[src/rtl/ir_packet_if.sv]
// Control and status bundle between the IR transmitter wrapper and one
// per-car packet generator.
interface ir_packet_if;
   logic       enable;
   logic       send_packet;
   logic [3:0] command;
   logic       ir_led;
   logic       busy;
   logic       packet_done;

   modport master (
      output enable,
      output send_packet,
      output command,
      input  ir_led,
      input  busy,
      input  packet_done
   );

   modport slave (
      input  enable,
      input  send_packet,
      input  command,
      output ir_led,
      output busy,
      output packet_done
   );
endinterface

[src/rtl/ir_packet_sm.sv]
// Per-car IR packet generator: serialises a captured direction command
// into Start/CarSelect/R/L/B/F carrier bursts, each followed by a gap.
module ir_packet_sm #(
   parameter int START_BURST    = 191,
   parameter int CARSEL_BURST   = 47,
   parameter int ASSERT_BURST   = 47,
   parameter int DEASSERT_BURST = 22,
   parameter int GAP            = 25,
   parameter int CARRIER_PERIOD = 2778
) (
   input  logic     clk,
   input  logic     reset,
   ir_packet_if.slave bus
);

   typedef enum logic [1:0] {
      S_IDLE,
      S_BURST,
      S_GAP
   } state_t;

   localparam logic [11:0] CAR_LAST = 12'(CARRIER_PERIOD - 1);
   localparam logic [11:0] CAR_HALF = 12'(CARRIER_PERIOD / 2);
   localparam logic [7:0]  START_LAST  = 8'(START_BURST - 1);
   localparam logic [7:0]  CARSEL_LAST = 8'(CARSEL_BURST - 1);
   localparam logic [7:0]  ASSERT_LAST = 8'(ASSERT_BURST - 1);
   localparam logic [7:0]  DEASSERT_LAST = 8'(DEASSERT_BURST - 1);
   localparam logic [7:0]  GAP_LAST = 8'(GAP - 1);
   localparam logic [2:0]  LAST_FIELD = 3'd5;

   state_t      state;
   logic [2:0]  field;
   logic [11:0] car;
   logic [7:0]  bcnt;
   logic [3:0]  cmd_q;
   logic        done_q;

   logic        tick;
   logic        cmd_bit;
   logic [7:0]  burst_last;
   logic        burst_end;
   logic        gap_end;

   // Command fields 2..5 map onto cmd_q[0..3]
   always_comb begin
      cmd_bit = 1'b0;
      unique case (field)
         3'd2:    cmd_bit = cmd_q[0];
         3'd3:    cmd_bit = cmd_q[1];
         3'd4:    cmd_bit = cmd_q[2];
         3'd5:    cmd_bit = cmd_q[3];
         default: cmd_bit = 1'b0;
      endcase
   end

   always_comb begin
      burst_last = DEASSERT_LAST;
      unique case (1'b1)
         (field == 3'd0): burst_last = START_LAST;
         (field == 3'd1): burst_last = CARSEL_LAST;
         cmd_bit:         burst_last = ASSERT_LAST;
         default:         burst_last = DEASSERT_LAST;
      endcase
   end

   assign tick      = (car == CAR_LAST);
   assign burst_end = tick && (bcnt == burst_last);
   assign gap_end   = tick && (bcnt == GAP_LAST);

   always_ff @(posedge clk or negedge reset) begin
      if (!reset) begin
         state  <= S_IDLE;
         field  <= '0;
         car    <= '0;
         bcnt   <= '0;
         cmd_q  <= '0;
         done_q <= 1'b0;
      end else begin
         done_q <= 1'b0;
         if (state != S_IDLE && !bus.enable) begin
            // Car deselected: drop the packet silently
            state <= S_IDLE;
            field <= '0;
            car   <= '0;
            bcnt  <= '0;
         end else begin
            unique case (state)
               S_IDLE: begin
                  if (bus.enable && bus.send_packet) begin
                     state <= S_BURST;
                     field <= '0;
                     car   <= '0;
                     bcnt  <= '0;
                     cmd_q <= bus.command;
                  end
               end
               S_BURST: begin
                  car <= tick ? '0 : car + 12'd1;
                  if (burst_end) begin
                     state <= S_GAP;
                     bcnt  <= '0;
                  end else if (tick) begin
                     bcnt <= bcnt + 8'd1;
                  end
               end
               S_GAP: begin
                  car <= tick ? '0 : car + 12'd1;
                  if (gap_end) begin
                     bcnt <= '0;
                     if (field == LAST_FIELD) begin
                        state  <= S_IDLE;
                        field  <= '0;
                        done_q <= 1'b1;
                     end else begin
                        state <= S_BURST;
                        field <= field + 3'd1;
                     end
                  end else if (tick) begin
                     bcnt <= bcnt + 8'd1;
                  end
               end
               default: begin
                  state <= S_IDLE;
                  field <= '0;
                  car   <= '0;
                  bcnt  <= '0;
               end
            endcase
         end
      end
   end

   assign bus.ir_led      = (state == S_BURST) && (car < CAR_HALF);
   assign bus.busy        = (state != S_IDLE);
   assign bus.packet_done = done_q;

endmodule

[src/flat_wrapper.sv]
// flat-port wrapper written by rule: the top's interface ports become plain ports
module ir_packet_sm_flat 
#(
   parameter int START_BURST    = 191,
   parameter int CARSEL_BURST   = 47,
   parameter int ASSERT_BURST   = 47,
   parameter int DEASSERT_BURST = 22,
   parameter int GAP            = 25,
   parameter int CARRIER_PERIOD = 2778
)
  (clk, reset, bus_enable, bus_send_packet, bus_command, bus_ir_led, bus_busy, bus_packet_done);
  ir_packet_if bus_i ();
  input  logic clk;
  input  logic reset;
  input wire logic [$bits(bus_i.enable)-1:0] bus_enable;
  input wire logic [$bits(bus_i.send_packet)-1:0] bus_send_packet;
  input wire logic [$bits(bus_i.command)-1:0] bus_command;
  output wire logic [$bits(bus_i.ir_led)-1:0] bus_ir_led;
  output wire logic [$bits(bus_i.busy)-1:0] bus_busy;
  output wire logic [$bits(bus_i.packet_done)-1:0] bus_packet_done;
  assign bus_i.enable = bus_enable;
  assign bus_i.send_packet = bus_send_packet;
  assign bus_i.command = bus_command;
  assign bus_ir_led = bus_i.ir_led;
  assign bus_busy = bus_i.busy;
  assign bus_packet_done = bus_i.packet_done;
  ir_packet_sm #(.START_BURST(START_BURST), .CARSEL_BURST(CARSEL_BURST), .ASSERT_BURST(ASSERT_BURST), .DEASSERT_BURST(DEASSERT_BURST), .GAP(GAP), .CARRIER_PERIOD(CARRIER_PERIOD)) u_core (.clk(clk), .reset(reset), .bus(bus_i));
endmodule
[config.mk]
export PLATFORM = ihp-sg13g2
export DESIGN_NAME = ir_packet_sm_flat
export DESIGN_NICKNAME = d
export VERILOG_FILES = /design/src/rtl/ir_packet_if.sv /design/src/rtl/ir_packet_sm.sv /design/src/flat_wrapper.sv
export SDC_FILE = /design/constraint.sdc
export NUM_CORES = 1
export LEC_CHECK = 0
export ABC_AREA = 1
export BUFFER_PORTS_ARGS = -buffer_cell sg13g2_buf_1
export CORE_MARGIN = 30
export CORE_UTILIZATION = 40
export DETAILED_ROUTE_END_ITERATION = 10
export GPL_TIMING_DRIVEN = 0
export PLACE_DENSITY_LB_ADDON = 0.05
export REMOVE_ABC_BUFFERS = 1
export SYNTH_ARGS = -nofsm -noshare
export SYNTH_HDL_FRONTEND = slang
export SYNTH_SLANG_ARGS = --single-unit
[constraint.sdc]
create_clock -name clk -period 2.25 [get_ports clk]
set_input_delay 0 -clock clk [delete_from_list [all_inputs] [get_ports clk]]
set_output_delay 0 -clock clk [all_outputs]
set_load 0.02 [all_outputs]
==> results of run 1 <==
flip-flops by register name (all words and copies together) (netlist names):
| signal | count |
|---|---|
| u_core.state | 2 |
| u_core.car | 12 |
| u_core.field | 3 |
| u_core.bus.packet_done | 1 |
| u_core.bcnt | 8 |
| u_core.cmd_q | 4 |
logic make-up (layout without fill, tap and decap cells):
family / count (synthesis) / count (layout) / share of synthesized area
muxes: 3 / 3 / 0.0181
xor gates and xnor gates: 5 / 5 / 0.0241
DFF: 30 / 30 / 0.488
buffers and inverters: 33 / 64 / 0.0626
and+or+nand+nor: 116 / 116 / 0.340
AOI/OAI and AO/OA: 22 / 22 / 0.0674
power breakdown:
group / switching (W) / total (W) / internal, W
logic: 0.000235 / 0.000361 / 0.000127
registers: 0.0000434 / 0.000881 / 0.000838
clock network: 0.000124 / 0.000272 / 0.000148
metrics by stage:
step	cell area (µm²)	worst slack, ns	utilization	hold WS, ns
after floorplan	3010	1.03	-	0.0970
after global placement	3090	0.821	0.430	0.178
after detailed placement	3130	0.659	0.436	0.186
after CTS	3340	0.648	0.464	0.0900
after global routing	3340	0.530	0.464	0.0901
final	3340	0.652	0.464	0.0971
layer usage:
layer	up-vias	GRT usage	routed length, µm
Metal1	771	-	-
Metal2	659	0.0807	2520
Metal3	18	0.0686	2700
Metal4	0	0	50
Metal5	-	0	0
Yosys cell counts:
library cell | instances | share of area
and2_1 | 2 | 0.0060
nor2_2 | 3 | 0.011
nor3_1 | 17 | 0.051
nand4_1 | 5 | 0.018
inv_1 | 30 | 0.054
dfrbpq_1 | 30 | 0.49
a21oi_1 | 13 | 0.039
mux2_1 | 3 | 0.018
a21o_1 | 1 | 0.0042
nor2b_1 | 2 | 0.0060
nor4_1 | 3 | 0.011
and3_1 | 1 | 0.0042
xnor2_1 | 4 | 0.019
nand2_1 | 23 | 0.055
nor2_1 | 29 | 0.070
nand2b_2 | 1 | 0.0048
nand2b_1 | 5 | 0.015
inv_4 | 1 | 0.0036
nor3_2 | 3 | 0.016
nand3b_1 | 1 | 0.0042
nor2b_2 | 1 | 0.0042
o21ai_1 | 8 | 0.024
inv_2 | 2 | 0.0048
xor2_1 | 1 | 0.0048
nand3_1 | 15 | 0.045
nand2_2 | 5 | 0.018
how the worst min path moves through the flow:
stage | cells past startpoint | to | slack, ns
global placement | 3 | u_core.cmd_q[2]$_DFFE_PN0P_ | 0.18
CTS | 2 | u_core.state[0]$_DFFE_PN0P_ | 0.09
detailed placement | 3 | u_core.cmd_q[2]$_DFFE_PN0P_ | 0.19
floorplan | 0 | u_core.bcnt[0]$_DFFE_PN0P_ | 0.1
finish | 2 | u_core.state[0]$_DFFE_PN0P_ | 0.1
global route | 2 | u_core.state[0]$_DFFE_PN0P_ | 0.09
area by class of cell:
cell class | count | area (µm²) | area share
Clock buffer | 9 | 131 | 0.0392
Clock inverter | 2 | 10.9 | 0.00326
Inverter | 33 | 189 | 0.0566
Multi-Input combinational cell | 146 | 1360 | 0.406
Sequential cell | 30 | 1470 | 0.440
Timing Repair Buffer | 20 | 181 | 0.0544
==> flow_metrics.py, run 1 <==
metrics = {
    "die": {
        "initial_core_util": 0.419,
        "pin_count": 11,
        "placementRows": 22,
        "die_h_um": 147,
        "die_x_um": 147,
        "nWellTaps": 0,
        "dieArea_mm2": 0.0216,
        "core_area_mm2": 0.00719,
    },
    "clock_network": {
        "clk_path_buf_depth": 2,
        "clkSlewWorstSetupHoldPaths_ns": 0.04,
        "insertion_delay_ns": 0.22,
        "post-cts-setup-buffers": 0,
        "clockRootBuffer": "buf_4",
        "cts_made_buffers": 9,
        "post_cts_resized": 0,
        "postCtsHoldBufs": 4,
        "cts_max_level": 3,
        "cts_tree": "built",
        "cts.sinks": 30,
    },
    "setup_path": {
        "cp_num_cells": 10,
        "startpoint_type": "flip-flop",
        "slowest_stage": "nand4_1",
        "path_cells": "nor2_2 -> nand2_2 -> inv_4 -> buf_1 -> nor3_2 -> nand4_1 -> nor3_2 -> nand3_1 -> nand2b_2 -> nor2b_2",
        "crit_top_cell": "nor3_2",
        "critPathMaxFanout": 8,
        "max_stage_delay_ns": 0.23,
        "reg2reg_slack_ns": 0.65,
        "r2r-start": "u_core.state[1]$_DFFE_PN0P_",
        "crit_start": "u_core.state[1]$_DFFE_PN0P_",
        "ff2ff_path_depth": 10,
        "worst-path-buf-inv": 2,
        "worstPathRequired_ns": 2.36,
        "reg2reg_to": "u_core.bcnt[7]$_DFFE_PN0P_",
        "cp_top_family": "simple AND/OR/NAND/NOR gates",
        "arrival_ns": 1.70,
        "critPathKind": "reg2reg",
        "endpoint_kind": "flip-flop",
        "endpoint": "u_core.bcnt[7]$_DFFE_PN0P_",
    },
    "timing": {
        "slew_headroom": 0.906,
        "skew_ns": 0.00374,
        "drv_slew": 0,
        "finalCriticalPeriod_ns": 1.60,
        "setup_viol": 0,
        "max_freq_mhz": 626,
        "drv_fanout": 0,
        "rsz0062_at_grt": "false",
        "finalHoldViolCount": 0,
        "worst_slew_pin_slew_ns": 0.237,
        "fin_crit_sh": 0.710,
        "fin_setup_tns_ns": 0,
    },
    "synthesis": {
        "synthDistinctLibCells": 26,
        "syn_inst": 209,
        "synth_seq_cells": 30,
        "yosysWarnings": 1,
        "synth.cell_area_mm2": 0.00301,
        "synth_area_per_cell_um2": 14.4,
        "seq_area_frac_synth": 0.488,
    },
    "pwr": {
        "p_leak_nw": 251,
        "power_w": 0.00151,
        "vdd_drop_max_mv": 5.82,
        "power_density_mw_per_mm2": 454,
    },
    "global_routing": {
        "grt_overflow": 0,
        "grt_usage": 0.0371,
        "grt_max_degree": 9,
        "antenna_found_initial": 0,
        "grt_first_pass_wirelength_um": 8840,
        "grt_pass1_vias": 1563,
    },
    "placement": {
        "place_hpwl_um": 4090,
        "io_buffer_count": 10,
        "gp_congestion": 0.483,
        "placed_cells": 225,
    },
    "drt": {
        "drc": 0,
        "drtIter0Drc": 67,
        "totalWireLength_um": 5280,
        "antenna_left": 0,
        "vias_per_cell": 6.03,
        "first_pass_iters": 4,
        "wire_per_inst_um": 22.0,
        "num_vias": 1448,
    },
    "outcome": {
        "status": "finished clean",
    },
    "layout": {
        "mostFrequentLayoutCells": "32 x inv_1, 30 x dfrbpq_1, 29 x nor2_1, 23 x nand2_1, 17 x nor3_1",
        "drive_gt1_frac": 0.104,
        "final_common_cell": "inv_1",
        "diodes": 0,
        "fin_cells": 240,
        "layout.nets": 248,
        "nFillCells": 441,
        "syn2layout_area_growth_pct": 10.7,
    },
    "hold_path": {
        "min_path_type": "in2async",
    },
    "flow_run": {
        "drv_cap": 0,
    },
}
(Power assumes the default switching activity.)
==> inputs of run 2 (changes only) <==
- ABC_AREA: 1 -> 0
- clock period: 2.25 -> 1.6 ns (I/O delays scaled with it)
==> flow_metrics.py, run 2 <==
metrics = {
    "layout": {
        "layout.nets": 232,
        "final_util": 0.447,
        "diodes": 0,
        "multi_input_area_mm2": 0.00154,
        "fin_cells": 224,
        "largest_registers": "u_core.car: 12 flops, u_core.bcnt: 8 flops, u_core.cmd_q: 4 flops",
        "final_common_cell": "dfrbpq_1",
        "syn2layout_area_growth_pct": 9.93,
        "largest_reg_flops": 12,
        "regMostFlops": "u_core.car",
        "nFillCells": 487,
        "mostFrequentLayoutCells": "30 x dfrbpq_1, 25 x nor2_1, 20 x nand2_1, 17 x buf_1, 14 x xor2_1",
        "regArea_mm2": 0.00147,
        "drive_gt1_frac": 0.0580,
    },
    "synthesis": {
        "synthFlopType": "dfrbpq_1",
        "synthTopCellsByCount": "30 x dfrbpq_1, 25 x nor2_1, 20 x nand2_1",
        "synthMuxAreaShare": 0.0353,
        "post_synth_and_or_nand_nor_area_fraction": 0.287,
        "synth-compound-area-share": 0.0858,
        "synthTopCellsByArea": "dfrbpq_1 48%, xor2_1 6.6%, nor2_1 5.9%",
        "synth.cell_area_mm2": 0.00309,
        "netlist.area_leader.share": 0.476,
        "synthXorXnorAreaFrac": 0.0893,
        "syn_inst": 193,
        "synthDistinctLibCells": 28,
        "seq_area_frac_synth": 0.476,
        "synth_comb_area_leader": "simple AND/OR/NAND/NOR gates",
        "synth_area_per_cell_um2": 16.0,
        "yosys.area.top_type": "dfrbpq_1",
        "synth_seq_cells": 30,
        "synth.most_common_cell": "dfrbpq_1",
        "yosysWarnings": 1,
    },
    "clock_network": {
        "cts_made_buffers": 9,
        "cts_tree": "built",
        "cts_max_level": 3,
        "clk_path_buf_depth": 2,
        "clockRootBuffer": "buf_4",
        "cts.sinks": 30,
        "clkSlewWorstSetupHoldPaths_ns": 0.04,
        "insertion_delay_ns": 0.22,
    },
    "timing": {
        "setup_ws_ns": 0.148,
        "slew_headroom": 0.865,
        "fin_setup_tns_ns": 0,
        "drv_slew": 0,
        "rsz0062_at_grt": "false",
        "finalCriticalPeriod_ns": 1.45,
        "skew_ns": 0.00476,
        "whs_ns": 0.0706,
        "finalHoldViolCount": 0,
        "worst_slew_pin_slew_ns": 0.340,
        "max_freq_mhz": 689,
        "setup_viol": 0,
        "fin_crit_sh": 0.908,
        "drv_fanout": 0,
    },
    "drt": {
        "drtIter0Drc": 65,
        "totalWireLength_um": 5410,
        "metal2_length_um": 3150,
        "wl_metal4_um": 35,
        "num_vias": 1379,
        "first_pass_iters": 4,
        "vias_per_cell": 6.16,
        "wl_metal3_um": 2220,
        "antenna_left": 0,
        "wire_per_inst_um": 24.1,
        "drc": 0,
    },
    "hold_path": {
        "hold_start": "bus_enable",
        "min_path_type": "in2reg",
    },
    "die": {
        "die_h_um": 148,
        "nWellTaps": 0,
        "dieArea_mm2": 0.0219,
        "placementRows": 23,
        "core_area_mm2": 0.00760,
        "initial_core_util": 0.407,
        "die_x_um": 148,
        "pin_count": 11,
    },
    "pwr": {
        "power_density_mw_per_mm2": 613,
        "p_seq_frac": 0.582,
        "p_comb_frac": 0.229,
        "vdd_drop_max_mv": 4.17,
        "p_sw_frac": 0.250,
        "p_leak_nw": 270,
        "power.switching_w": 0.000520,
        "power_frac_clock": 0.190,
        "p_int_w": 0.00156,
    },
    "setup_path": {
        "ff2ff_path_depth": 6,
        "endpoint": "u_core.bcnt[7]$_DFFE_PN0P_",
        "crit_start": "u_core.car[3]$_DFFE_PN0P_",
        "endpoint_kind": "flip-flop",
        "r2r-start": "u_core.car[3]$_DFFE_PN0P_",
        "reg2reg_slack_ns": 0.15,
        "reg2reg_to": "u_core.bcnt[7]$_DFFE_PN0P_",
        "arrival_ns": 1.56,
        "critPathKind": "reg2reg",
        "worstPathRequired_ns": 1.70,
        "startpoint_type": "flip-flop",
        "critPathMaxFanout": 8,
    },
    "placement": {
        "io_buffer_count": 10,
        "placed_cells": 208,
        "gp_congestion": 0.479,
        "place_hpwl_um": 4070,
        "post-place-ws_ns": 0.135,
    },
    "global_routing": {
        "grt_pass1_vias": 1432,
        "grt_overflow": 0,
        "grt_max_degree": 9,
        "grt_usage": 0.0370,
        "grt_first_pass_wirelength_um": 8830,
        "antenna_found_initial": 0,
    },
    "flow_run": {
        "drv_cap": 0,
    },
    "outcome": {
        "status": "finished clean",
    },
}
-- run 2: cell types whose count changed in the layout (fill, tap and decap cells not counted), moves of 4 or more --
cell      before  now
nor2_1        29   25
xor2_1         1   14
nand2b_1       5    1
nor3_1        17    5
inv_1         32   11
and2_1         2   10
nand2_2        5    0
-- run 2: routing by layer --
layer   share of wire  GRT usage
Metal5              0          0
Metal4         0.0065          0
Metal3           0.41     0.0573
Metal2           0.58     0.0948
-- run 2: worst max-delay path, cell delays in order, from the launching register on --
cell and delay [ns]:
dfrbpq_1 0.27, and2_1 0.14, nand4_1 0.21, nor4_2 0.33, nand4_1 0.19, xor2_1 0.13, nor2_1 0.06
-- run 2: how the worst min path moves through the flow --
| stage | depth (start not counted) | endpoint |
|---|---|---|
| 2_1_floorplan | 0 | u_core.bcnt[0]$_DFFE_PN0P_ |
| 3_3_place_gp | 2 | u_core.cmd_q[1]$_DFFE_PN0P_ |
| 3_5_place_dp | 2 | u_core.cmd_q[0]$_DFFE_PN0P_ |
| 4_1_cts | 3 | u_core.car[2]$_DFFE_PN0P_ |
| 5_1_grt | 2 | u_core.bcnt[7]$_DFFE_PN0P_ |
| 6_report | 3 | u_core.car[2]$_DFFE_PN0P_ |
-- run 2: what timing repair did --
action,4_1_cts,5_1_grt
hold endpoints to repair,4,0
hold buffers,4,0
setup endpoints to repair,0,4
setup buffers,0,1
gates resized for setup,0,0
-- run 2: cells by family after synthesis --
family,count (synthesis)
flops,30
compound gates,27
buf+inv,11
mux,6
simple gates,100
xor+xnor,19
-- run 2: layout make-up --
type,instances,share of cell area
clock buffer,9,0.0385
multi-input combinational,152,0.453
sequential,30,0.433
timing repair buffer,22,0.0583
inverter,9,0.0144
clock inverter,2,0.00321
-- run 2: per-stage QoR --
stage | cell area [µm²] | power [W]
3_3_place_gp | 3130 | 0.00167
2_1_floorplan | 3060 | 0.00154
6_report | 3390 | 0.00208
4_1_cts | 3390 | 0.00210
3_5_place_dp | 3180 | 0.00169
5_1_grt | 3390 | 0.00220
-- run 2: power groups by stage --
stage	logic (W)	clock network (W)	registers, W
floorplan	0.000324	0	0.00121
global placement	0.000437	0	0.00123
detailed placement	0.000468	0	0.00122
CTS	0.000477	0.000412	0.00121
global route	0.000535	0.000443	0.00122
finish	0.000476	0.000395	0.00121
==> inputs of run 3 (changes only) <==
- ABC_AREA: 0 -> 1
- PLACE_DENSITY: unset -> 0.66
- PLACE_DENSITY_LB_ADDON: 0.05 -> unset
==> flow_metrics.py, run 3 (same netlist as run 1, synthesis figures left out) <==
metrics = {
    "drt": {
        "antenna_left": 0,
        "wl_metal3_um": 2240,
        "drtIter0Drc": 79,
        "metal2_length_um": 2480,
        "vias_per_cell": 5.76,
        "wl_metal4_um": 167,
        "first_pass_iters": 4,
        "totalWireLength_um": 4880,
        "drc": 0,
        "wire_per_inst_um": 20.0,
        "num_vias": 1405,
    },
    "placement": {
        "placed_cells": 225,
        "gp_congestion": 0.489,
        "io_buffer_count": 10,
        "place_hpwl_um": 3720,
    },
    "setup_path": {
        "r2r-start": "u_core.state[1]$_DFFE_PN0P_",
        "ff2ff_path_depth": 11,
        "endpoint": "u_core.bcnt[5]$_DFFE_PN0P_",
        "max_stage_delay_ns": 0.22,
        "startpoint_type": "flip-flop",
        "crit_start": "u_core.state[1]$_DFFE_PN0P_",
        "worstPathRequired_ns": 1.70,
        "critPathMaxFanout": 8,
        "arrival_ns": 1.54,
        "endpoint_kind": "flip-flop",
        "critPathKind": "reg2reg",
        "slowest_stage": "dfrbpq_1",
        "reg2reg_slack_ns": 0.16,
        "reg2reg_to": "u_core.bcnt[5]$_DFFE_PN0P_",
        "path_cells": "nor2_2 -> nand2_2 -> inv_4 -> buf_2 -> nor3_2 -> nand4_1 -> nor3_2 -> buf_1 -> buf_1 -> nor2_1 -> nor2_1",
    },
    "global_routing": {
        "grt_pass1_vias": 1444,
        "antenna_found_initial": 0,
        "grt_max_degree": 9,
        "grt_first_pass_wirelength_um": 8120,
        "grt_overflow": 0,
        "grt_usage": 0.0334,
    },
    "timing": {
        "fin_setup_tns_ns": 0,
        "rsz0062_at_grt": "false",
        "max_freq_mhz": 696,
        "drv_fanout": 0,
        "skew_ns": 0.00375,
        "whs_ns": 0.0958,
        "finalCriticalPeriod_ns": 1.44,
        "drv_slew": 0,
        "setup_viol": 0,
        "worst_slew_pin_slew_ns": 0.242,
        "fin_crit_sh": 0.898,
        "finalHoldViolCount": 0,
        "slew_headroom": 0.904,
    },
    "layout": {
        "layout.nets": 252,
        "diodes": 0,
        "fin_cells": 244,
        "regMostFlops": "u_core.car",
        "drive_gt1_frac": 0.107,
        "final_common_cell": "inv_1",
        "final_util": 0.469,
        "largest_registers": "u_core.car: 12 flops, u_core.bcnt: 8 flops, u_core.cmd_q: 4 flops",
        "syn2layout_area_growth_pct": 11.7,
        "mostFrequentLayoutCells": "32 x inv_1, 30 x dfrbpq_1, 29 x nor2_1, 23 x nand2_1, 19 x buf_1",
        "nFillCells": 451,
        "largest_reg_flops": 12,
    },
    "pwr": {
        "power.switching_w": 0.000550,
        "p_int_w": 0.00157,
        "p_comb_frac": 0.236,
        "p_sw_frac": 0.260,
        "p_seq_frac": 0.584,
        "power_frac_clock": 0.180,
        "vdd_drop_max_mv": 4.08,
        "power_density_mw_per_mm2": 629,
        "p_leak_nw": 248,
    },
    "clock_network": {
        "cts_max_level": 3,
        "cts_made_buffers": 9,
        "cts_tree": "built",
        "insertion_delay_ns": 0.22,
        "clkSlewWorstSetupHoldPaths_ns": 0.04,
        "clk_path_buf_depth": 2,
        "clockRootBuffer": "buf_4",
        "cts.sinks": 30,
    },
    "die": {
        "nWellTaps": 0,
        "placementRows": 22,
        "dieArea_mm2": 0.0216,
        "initial_core_util": 0.419,
        "pin_count": 11,
        "die_x_um": 147,
        "core_area_mm2": 0.00719,
        "die_h_um": 147,
    },
    "outcome": {
        "status": "finished clean",
    },
    "hold_path": {
        "min_path_type": "in2reg",
    },
    "flow_run": {
        "drv_cap": 0,
    },
}
==> run 3: repair_timing <==
action / in CTS / in global routing
setup buffers: 0 / 4
gates resized for setup: 0 / 1
endpoints found under the hold margin: 4 / 0
endpoints found under the setup margin: 0 / 2
hold buffers: 4 / 0
==> run 3: critical path, delay by kind of cell, from the launching register on <==
kind / cells / cell delay, ns
flip-flops: 1 / 0.22
AND/OR/NAND/NOR: 7 / 0.74
buffers and inverters: 4 / 0.34
==> run 3: how the worst min path moves through the flow <==
stage | start | end | slack (ns) | depth (start not counted)
global placement | bus_command[2] | u_core.cmd_q[2]$_DFFE_PN0P_ | 0.17 | 3
finish | bus_send_packet | u_core.car[11]$_DFFE_PN0P_ | 0.1 | 4
global route | bus_send_packet | u_core.car[11]$_DFFE_PN0P_ | 0.10 | 4
floorplan | reset | u_core.bcnt[0]$_DFFE_PN0P_ | 0.1 | 0
CTS | bus_send_packet | u_core.car[11]$_DFFE_PN0P_ | 0.09 | 4
detailed placement | bus_command[2] | u_core.cmd_q[2]$_DFFE_PN0P_ | 0.18 | 3
==> run 3: area by class of cell <==
class	instances	area, µm²	share of cell area
clock buffers	9	131	0.0388
clock inverters	2	10.9	0.00323
inverters	33	189	0.0560
multi-input cells	146	1360	0.402
flip-flops and latches	30	1470	0.436
repair buffers	24	212	0.0630
==> run 3: metrics by stage <==
| step | worst slack (ns) | area, µm² | power (W) |
|---|---|---|---|
| finish | 0.163 | 3370 | 0.00212 |
| global route | 0.0348 | 3370 | 0.00224 |
| CTS | 0.0505 | 3340 | 0.00214 |
| detailed placement | 0.0669 | 3130 | 0.00174 |
| global placement | 0.194 | 3090 | 0.00173 |
| floorplan | 0.383 | 3010 | 0.00160 |
==> run 3: layer usage <==
layer | vias up | share of wire | track usage
Metal3 | 21 | 0.46 | 0.0542
Metal5 | - | 0 | 0
Metal1 | 779 | - | -
Metal2 | 605 | 0.51 | 0.0807
Metal4 | 0 | 0.034 | 0.00209
==> run 3: power by group through the flow <==
stage	Sequential, W	Combinational (W)	Clock [W]
after floorplan	0.00123	0.000364	0
after global placement	0.00125	0.000486	0
after detailed placement	0.00125	0.000496	0
after CTS	0.00124	0.000504	0.000395
after global routing	0.00125	0.000567	0.000424
final	0.00124	0.000500	0.000381
